[src/rtl/pong_pkg.sv]
// Shared definitions for the Ping-Pong game blocks: FSM state encodings,
// player identifiers and default match-rule parameters.
package pong_pkg;

    typedef enum logic [2:0] {
        ST_IDLE   = 3'd0,
        ST_PLAY   = 3'd1,
        ST_UPDATE = 3'd2,
        ST_CHECK  = 3'd3,
        ST_OVER   = 3'd4
    } state_e;

    localparam logic P1 = 1'b0;
    localparam logic P2 = 1'b1;

    localparam int unsigned WIN_SCORE_DEF  = 11;
    localparam int unsigned WIN_MARGIN_DEF = 2;

endpackage

[src/rtl/score_keeper_win_detect.sv]
// win_detect: combinational match-rule evaluator.
// Ports:
//   score_p1_i, score_p2_i : current scores (8-bit unsigned)
//   p1_win_o, p2_win_o     : player has reached WIN_SCORE with a lead >= WIN_MARGIN
//   deuce_o                : both players are at WIN_SCORE-1 or above
module win_detect
    import pong_pkg::*;
#(
    parameter int unsigned WIN_SCORE  = WIN_SCORE_DEF,
    parameter int unsigned WIN_MARGIN = WIN_MARGIN_DEF
) (
    input  logic [7:0] score_p1_i,
    input  logic [7:0] score_p2_i,
    output logic       p1_win_o,
    output logic       p2_win_o,
    output logic       deuce_o
);

    logic [9:0] s1;
    logic [9:0] s2;
    logic [9:0] win_score;
    logic [9:0] win_margin;

    assign s1         = {2'b00, score_p1_i};
    assign s2         = {2'b00, score_p2_i};
    assign win_score  = 10'(WIN_SCORE);
    assign win_margin = 10'(WIN_MARGIN);

    // Lead test written as an addition so a trailing player never wraps
    // around into a huge unsigned difference.
    assign p1_win_o = (s1 >= win_score) && (s1 >= s2 + win_margin);
    assign p2_win_o = (s2 >= win_score) && (s2 >= s1 + win_margin);
    assign deuce_o  = (s1 + 10'd1 >= win_score) && (s2 + 10'd1 >= win_score);

endmodule

[src/rtl/score_keeper.sv]
// score_keeper: match-score controller for the Ping-Pong game.
// Ports:
//   clk, rst_n            : clock, asynchronous active-low reset
//   new_game              : pulse, clears the match and starts play
//   point_p1, point_p2    : point pulses from ball/paddle logic
//   inc_a / inc_b         : operand to / result from the external incrementer
//   score_p1, score_p2    : player scores
//   ready                 : a point pulse will be accepted this cycle
//   serve                 : current server (0 = P1, 1 = P2)
//   game_over, winner     : match decided / winning player
//   collision             : both point pulses arrived together (P1 kept)
module score_keeper
    import pong_pkg::*;
#(
    parameter int unsigned WIN_SCORE  = WIN_SCORE_DEF,
    parameter int unsigned WIN_MARGIN = WIN_MARGIN_DEF
) (
    input  logic       clk,
    input  logic       rst_n,
    input  logic       new_game,
    input  logic       point_p1,
    input  logic       point_p2,
    input  logic [7:0] inc_b,
    output logic [7:0] inc_a,
    output logic [7:0] score_p1,
    output logic [7:0] score_p2,
    output logic       ready,
    output logic       serve,
    output logic       game_over,
    output logic       winner,
    output logic       collision
);

    state_e     state_q,     state_d;
    logic       sel_q,       sel_d;
    logic [7:0] score_p1_q,  score_p1_d;
    logic [7:0] score_p2_q,  score_p2_d;
    logic [8:0] total_q,     total_d;
    logic       serve_q,     serve_d;
    logic       over_q,      over_d;
    logic       winner_q,    winner_d;
    logic       collision_q, collision_d;

    logic p1_win;
    logic p2_win;
    logic deuce;

    win_detect #(
        .WIN_SCORE  (WIN_SCORE),
        .WIN_MARGIN (WIN_MARGIN)
    ) u_win_detect (
        .score_p1_i (score_p1_q),
        .score_p2_i (score_p2_q),
        .p1_win_o   (p1_win),
        .p2_win_o   (p2_win),
        .deuce_o    (deuce)
    );

    always_ff @(posedge clk or negedge rst_n) begin
        if (!rst_n) begin
            state_q     <= ST_IDLE;
            sel_q       <= P1;
            score_p1_q  <= '0;
            score_p2_q  <= '0;
            total_q     <= '0;
            serve_q     <= 1'b0;
            over_q      <= 1'b0;
            winner_q    <= 1'b0;
            collision_q <= 1'b0;
        end else begin
            state_q     <= state_d;
            sel_q       <= sel_d;
            score_p1_q  <= score_p1_d;
            score_p2_q  <= score_p2_d;
            total_q     <= total_d;
            serve_q     <= serve_d;
            over_q      <= over_d;
            winner_q    <= winner_d;
            collision_q <= collision_d;
        end
    end

    always_comb begin
        state_d     = state_q;
        sel_d       = sel_q;
        score_p1_d  = score_p1_q;
        score_p2_d  = score_p2_q;
        total_d     = total_q;
        serve_d     = serve_q;
        over_d      = over_q;
        winner_d    = winner_q;
        collision_d = 1'b0;

        if (new_game) begin
            state_d    = ST_PLAY;
            sel_d      = P1;
            score_p1_d = '0;
            score_p2_d = '0;
            total_d    = '0;
            serve_d    = 1'b0;
            over_d     = 1'b0;
            winner_d   = 1'b0;
        end else begin
            unique case (state_q)
                ST_IDLE: ;
                ST_PLAY: begin
                    if (point_p1) begin
                        sel_d       = P1;
                        collision_d = point_p2;
                        state_d     = ST_UPDATE;
                    end else if (point_p2) begin
                        sel_d   = P2;
                        state_d = ST_UPDATE;
                    end
                end
                ST_UPDATE: begin
                    // A score already at 255 holds; the incrementer's wrap is never stored.
                    if (sel_q == P1) begin
                        score_p1_d = (score_p1_q == 8'hFF) ? 8'hFF : inc_b;
                    end else begin
                        score_p2_d = (score_p2_q == 8'hFF) ? 8'hFF : inc_b;
                    end
                    total_d = (total_q == 9'h1FF) ? total_q : total_q + 9'd1;
                    state_d = ST_CHECK;
                end
                ST_CHECK: begin
                    if (p1_win) begin
                        over_d   = 1'b1;
                        winner_d = P1;
                        state_d  = ST_OVER;
                    end else if (p2_win) begin
                        over_d   = 1'b1;
                        winner_d = P2;
                        state_d  = ST_OVER;
                    end else begin
                        // total_q already includes the point just scored.
                        if (deuce || !total_q[0]) begin
                            serve_d = ~serve_q;
                        end
                        state_d = ST_PLAY;
                    end
                end
                ST_OVER: ;
                default: state_d = ST_IDLE;
            endcase
        end
    end

    assign inc_a     = (sel_q == P1) ? score_p1_q : score_p2_q;
    assign score_p1  = score_p1_q;
    assign score_p2  = score_p2_q;
    assign ready     = (state_q == ST_PLAY);
    assign serve     = serve_q;
    assign game_over = over_q;
    assign winner    = winner_q;
    assign collision = collision_q;

endmodule

[config.mk]
export PLATFORM = ihp-sg13g2
export DESIGN_NAME = score_keeper
export DESIGN_NICKNAME = d
export VERILOG_FILES = /design/src/rtl/pong_pkg.sv /design/src/rtl/score_keeper_win_detect.sv /design/src/rtl/score_keeper.sv
export SDC_FILE = /design/constraint.sdc
export NUM_CORES = 1
export LEC_CHECK = 0
export ABC_AREA = 1
export ABC_CLOCK_PERIOD_IN_PS = 2400
export CAP_MARGIN = 40
export CORE_UTILIZATION = 45
export CTS_BUF_LIST = sg13g2_buf_4
export DETAILED_ROUTE_END_ITERATION = 16
export DONT_BUFFER_PORTS = 1
export GPL_TIMING_DRIVEN = 1
export RECOVER_POWER = 100
export SYNTH_ARGS = -nofsm -noshare
export SYNTH_HDL_FRONTEND = slang
export SYNTH_SLANG_ARGS = --single-unit
[constraint.sdc]
create_clock -name clk -period 2.4 [get_ports clk]
set_input_delay 0.24 -clock clk [delete_from_list [all_inputs] [get_ports clk]]
set_output_delay 0.24 -clock clk [all_outputs]
set_load 0.005 [all_outputs]
# ---- After elaboration in Yosys (flattened, before gate mapping)
# Index checks and enable logic that the tools add are counted.
dict set report totals {
  ff_bits 33
  in_bits 13
  elab_cells 92
}
dict set report op_classes {
  add_sub_neg 5
  magnitude_cmp 6
  eq_ne 13
  muxes 37
  bitwise 1
  reduce_logical 21
}
# cell count
set op_table {}
lappend op_table {{two-way mux 8 bit} 9}
lappend op_table {{two-way mux 9 bit} 3}
lappend op_table {{greater-or-equal comparator 10 x 4 -> 1 bit, second input constant} 2}
lappend op_table {{greater-or-equal comparator 8 x 10 -> 1 bit} 2}
lappend op_table {{two-way mux 1 bit} 19}
lappend op_table {{adder 8 x 1 -> 9 bit, second input constant} 2}
lappend op_table {{adder 8 x 2 -> 9 bit, second input constant} 2}
lappend op_table {{equality test 8 bit, second input constant} 2}
lappend op_table {{greater-or-equal comparator 8 x 4 -> 1 bit, second input constant} 2}
lappend op_table {{two-way mux 3 bit} 5}
lappend op_table {{one-hot mux 3 bit (4 select lines)} 1}
lappend op_table {{AND reduction 2 bit} 6}
lappend op_table {{nonzero test 2 bit} 5}
lappend op_table {{adder 9 x 1 -> 9 bit, second input constant} 1}
lappend op_table {{equality test 9 bit, second input constant} 1}
lappend op_table {{inequality test 2 bit, second input constant} 4}
lappend op_table {{equality test 3 x 2 -> 1 bit, second input constant} 2}
lappend op_table {{nonzero test 3 bit} 2}
lappend op_table {{inequality test 4 bit, second input constant} 1}
lappend op_table {{AND reduction 4 bit} 1}
lappend op_table {{equality test 3 x 1 -> 1 bit, second input constant} 1}
lappend op_table {{equality test 3 bit, second input constant} 1}
lappend op_table {{logical AND 1 bit} 3}
lappend op_table {{zero test 3 bit} 1}
lappend op_table {{5 further kinds} 5}

# ---- Longest topological paths before layout
dict set report logic_depth {
  depth_word 9
  ltp_mapped 17
  mapped_depth_nobuf 17
}

# ---- Hierarchy
# Synthesis repeated with hierarchy kept, for this count alone.
dict set report hier_totals {
  hier_cells 343
  hier_area_um2 4113.2
}
# module n_inst cells_per_inst area_per_inst_um2 seq_area_each_um2
set modules_own_cells {}
lappend modules_own_cells {score_keeper 1 240 3233.3 1616.6}
lappend modules_own_cells {win_detect 1 103 879.9 0.0}

# ---- Least setup slack after synthesis
# OpenSTA, ideal clock, no wires.
dict set report synth_path {
  path_type {register to register}
  from {reg score_p2_q[2] (netlist: score_p2[2])}
  to {reg serve_q (netlist: serve)}
  setup_time_ns 0.119
  arrival_time_ns 1.121
  required_ns 2.281
  path_slack_ns 1.160
  stages_incl_launch_ff 15
  period_less_slack_ns 1.240
  path_cell_list {dfrbpq_1 > buf_8 > nand2_2 > nor2_2 > nand3_1 > and2_1 > or2_1 > a21oi_2 > nand2_2 > nand2_2 > nand3_1 > nand2_2 > nand2_2 > nand2_2 > nand2_1}
}
dict set report synth_via {
  elab_chain_cells 6
}
# item line
set synth_lines {}
lappend synth_lines {{start: declaration} score_keeper.sv:37} ;# logic [7:0] score_p2_q, score_p2_d;
lappend synth_lines {{start signal: assignment} score_keeper.sv:74} ;# score_p2_q <= score_p2_d;
lappend synth_lines {{adder 8 x 1 -> 9 bit} score_keeper_win_detect.sv:33} ;# assign deuce_o = (s1 + 10'd1 >= win_score) && (s2 + 10'd1 >= win_score);
lappend synth_lines {{greater-or-equal comparator 10 x 4 -> 1 bit} score_keeper_win_detect.sv:33}
lappend synth_lines {{logical AND 1 bit} score_keeper_win_detect.sv:33}
lappend synth_lines {{logical OR 1 bit} score_keeper.sv:137} ;# if (deuce || !total_q[0]) begin
lappend synth_lines {{nonzero test 2 bit (no line)} --}
lappend synth_lines {{AND reduction 4 bit (no line) *} --}
lappend synth_lines {{end signal: assignment} score_keeper.sv:76} ;# serve_q <= serve_d;
lappend synth_lines {{end: declaration} score_keeper.sv:39} ;# logic serve_q, serve_d;
# Every way passes the cells marked *; elsewhere a longest branch is shown, timed or not.
# A chain may end at the register's enable or synchronous reset.

# ---- Worst setup path after layout
dict set report layout_path {
  from {reg score_p1_q[3] (netlist: score_p1[3])}
  to {reg score_p1_q[3] (netlist: score_p1[3])}
}
dict set report layout_via {
  elab_chain_cells 5
}
# item line
set layout_lines {}
lappend layout_lines {{start: declaration} score_keeper.sv:36} ;# logic [7:0] score_p1_q, score_p1_d;
lappend layout_lines {{start signal: assignment} score_keeper.sv:73} ;# score_p1_q <= score_p1_d;
lappend layout_lines {{equality test 8 bit} score_keeper.sv:119} ;# score_p1_d = (score_p1_q == 8'hFF) ? 8'hFF : inc_b;
lappend layout_lines {{two-way mux 8 bit} score_keeper.sv:119}
lappend layout_lines {{two-way mux 8 bit} score_keeper.sv:118} ;# if (sel_q == P1) begin
lappend layout_lines {{two-way mux 8 bit} score_keeper.sv:104} ;# unique case (state_q)
lappend layout_lines {{two-way mux 8 bit} score_keeper.sv:94} ;# if (new_game) begin
# No other way between the ends. The select of a mux whose other input is x is not followed.

==> out/qor.tcl <==
set qor(clock-sinks) 33
set qor(critical_path_class) {flip-flop to flip-flop}
set qor(finalHoldViolations) 0
set qor(post-synth-top-area-cell) {sg13g2_dfrbpq_1}
set qor(synth.yosys.warnings) 1
set qor(synthDistinctLibCells) 24
set qor(layout_common_cells) {sg13g2_nand2_1 (61), sg13g2_o21ai_1 (50), sg13g2_inv_1 (36), sg13g2_dfrbpq_1 (33), sg13g2_nor2_1 (25)}
set qor(fmax_mhz) 618
set qor(pin_count_of_the_biggest_net_entering_global_routing) 34
set qor(setup_tns_ns) 0
set qor(worst_path_dominant_cell_family) {simple AND/OR/NAND/NOR gates}
set qor(status) {finished, final reports clean}
set qor(clkLatencyLatePin_ns) 0.23
set qor(via_count_of_the_first_global_routing_pass) 1834
set qor(first_pass_iteration_count_of_the_detailed_router) 4
set qor(grt.total_usage_pct) 7.15
set qor(io_buffer_count) 0
set qor(fp-row-count) 23
set qor(timing.max_slew.rel_slack_pct) 80.7
set qor(floorplan.initialDensity_pct) 46.9
set qor(dr_total_vias) 1866
set qor(antenna_left) 0
set qor(r2r.worst_path.cells) 7
set qor(yosys_register_bits) 33
set qor(cts_tree) {built}
set qor(critPathLaunch) {score_p1[3]}
set qor(cts_made_buffers) 9
set qor(cell_type_of_the_slowest_stage_on_the_worst_timing_path) {sg13g2_nor2_1}
set qor(dominant_combinational_cell_family_by_area_after_synthesis) {simple AND/OR/NAND/NOR gates}
set qor(synth.top_cells.by_area) {sg13g2_dfrbpq_1 (44%), sg13g2_o21ai_1 (12%), sg13g2_nand2_1 (12%)}
set qor(clock_tree.buffer_depth) 2
set qor(multiplexer_share_of_the_synthesized_area_pct) 0
set qor(whs_path_depth) 1
set qor(htreeDepth) 3
set qor(clkTransAtPathRegs_ns) 0.05
set qor(tapcell.inserted) 0
set qor(post_synth_and_or_nand_nor_area_fraction_pct) 32.2
set qor(root_buffer) {sg13g2_buf_4}
set qor(final_clock_period_utilization_by_the_worst_path_pct) 67.5
set qor(postSynthCellCount) 279
set qor(synth_xor_area_share_pct) 0.793
set qor(post_drt_via_cell_ratio) 6.35
set qor(cp.arrival_ns) 1.71
set qor(vdd_ir_drop_max_mv) 9.90
set qor(cts_hold_repair.buffers) 0
set qor(synth_sequential_area_ratio_pct) 44.2
set qor(ios) 42
set qor(syn_nets) 292
set qor(worstHoldPathType) {input port to flip-flop}
set qor(hold_path_end) {winner}
set qor(grt_pass1_wl_mm) 12.1
set qor(cp.buffers_inverters) 1
set qor(drt_first_iter_violations) 139
set qor(synth_area_per_cell_um2) 13.1
set qor(critical_path.endpoint_type) {flip-flop}
set qor(routabilityCongestion) 0.500
set qor(shortest_period_the_worst_path_allows_ns) 1.62
set qor(average_wire_per_cell_in_the_routed_design_um) 26.0
set qor(wl_mm) 7.64
set qor(powerDensity_nw_per_um2) 307
set qor(max_fanout_violation_count) 0
set qor(cp_data_required_time_ns) 2.49
set qor(final_common_cell) {sg13g2_nand2_1}
set qor(overflow) 0
set qor(fin_util_pct) 48.5
set qor(cap_violations) 0
set qor(summed_instance_area_of_the_synthesized_netlist_um2) 3660
set qor(chipWidth_um) 125
set qor(worst_r2r_dst) {score_p1[3]}
set qor(syn_to_final_growth_pct) 3.52
set qor(setup_viol) 0
set qor(detail_route.drc_violations) 0
set qor(synth_top_cell_area_share_pct) 44.2
set qor(drive_above_1_share_pct) 6.12
set qor(post_cts_resized) 0
set qor(p_leak_nw) 258
set qor(cts.repair_timing.setup_buffer_count) 0
set qor(core_area_um2) 7800
set qor(timing.reg2reg.setup_slack_ns) 0.78
set qor(grt_setup_unrepaired) {no}
set qor(critical_path.cell_chain) {inv_1, nor2_1, nand4_1, nand2b_1, nor2_1, o21ai_1, o21ai_1}
set qor(worst-slew-pin-transition_ns) 0.485
set qor(die_outline_area_um2) 15700
set qor(fin_worst_skew_ns) 0.00838
set qor(cp_slowest_stage_delay_ns) 0.39
set qor(grt_antenna_before_repair) 0
set qor(worst_min_delay_path_startpoint) {new_game}
set qor(timing.rr.start) {score_p1[3]}
set qor(start_kind) {flip-flop}
set qor(slew_viol_final) 0
set qor(fin_nets) 302
set qor(synth_compound_gate_area_share_pct) 16.8
set qor(detailed_place_hpwl_mm) 5.70
set qor(fp.dieH_um) 125
set qor(worst_path_max_fanout) 8
set qor(antenna_cells) 0
## layout make-up
cell class	instances	area (um2)
Sequential cell	33	1620
Timing Repair Buffer	4	29.0
Inverter	30	165
Clock inverter	7	38.1
Multi-Input combinational cell	211	1810
Fill cell	495	4020
Clock buffer	9	131
## worst reg2reg max path: stages, from the launching register on
cell	delay, ns
sg13g2_dfrbpq_1	0.24
sg13g2_inv_1	0.12
sg13g2_nor2_1	0.14
sg13g2_nand4_1	0.24
sg13g2_nand2b_1	0.15
sg13g2_nor2_1	0.39
sg13g2_o21ai_1	0.12
sg13g2_o21ai_1	0.07
## how the worst max path moves through the flow
stage / cells past startpoint / slack, ns / end
CTS: 14 / 0.88 / serve
floorplan: 14 / 1.16 / serve
detailed placement: 14 / 0.90 / serve
finish: 7 / 0.78 / score_p1[3]
global placement: 16 / 0.92 / serve
global route: 7 / 0.56 / score_p1[0]
## kinds of logic (layout without fill, tap and decap cells)
group,count (synthesis),count (layout)
simple gates,143,143
compound gates,66,66
buf+inv,35,50
flops,33,33
xor+xnor,2,2
## synthesized netlist by cell type
master           number
sg13g2_nand2_1       59
sg13g2_o21ai_1       50
sg13g2_nand4_1        3
sg13g2_nand3_1       19
sg13g2_a22oi_1        1
sg13g2_nor2_1        23
sg13g2_a221oi_1       1
sg13g2_a21oi_1       12
sg13g2_nor2b_1        7
sg13g2_inv_2          2
sg13g2_nand2_2        8
sg13g2_nor3_1        11
sg13g2_nor2_2         3
sg13g2_nor4_1         3
sg13g2_buf_1          4
sg13g2_nand2b_1       4
sg13g2_a21o_1         1
sg13g2_dfrbpq_1      33
sg13g2_inv_1         28
sg13g2_xnor2_1        2
sg13g2_a21oi_2        1
sg13g2_and2_1         2
sg13g2_or2_1          1
sg13g2_buf_8          1
## sequential cells by signal, summed over array words and instances (netlist names)
name / count
state_q: 3
winner: 1
collision: 1
game_over: 1
serve: 1
total_q: 9
sel_q: 1
score_p1: 8
score_p2: 8
## layer usage
layer | wire (um) | track usage, % | up-vias | part of all wire, %
Metal1 | - | - | 982 | -
Metal2 | 3840 | 17.5 | 845 | 50
Metal3 | 3680 | 11.8 | 39 | 48
Metal4 | 128 | 0 | 0 | 1.7
Metal5 | 0 | 0 | - | 0
## metrics by stage
stage	power (mW)	hold slack (ns)	instance area [um2]	std cells	setup slack, ns
global route	1.21	0.0424	3790	294	0.555
detailed placement	0.887	0.296	3640	278	0.904
floorplan	0.863	0.274	3660	279	1.16
CTS	1.17	0.0621	3800	294	0.884
global placement	0.887	0.288	3640	278	0.916
finish	1.16	0.0627	3790	294	0.781
## report_power, final
| group | switching (mW) | internal, mW |
|---|---|---|
| sequential | 0.0156 | 0.771 |
| combinational | 0.0607 | 0.0292 |
| clock | 0.140 | 0.146 |
(Power assumes the default switching activity.)
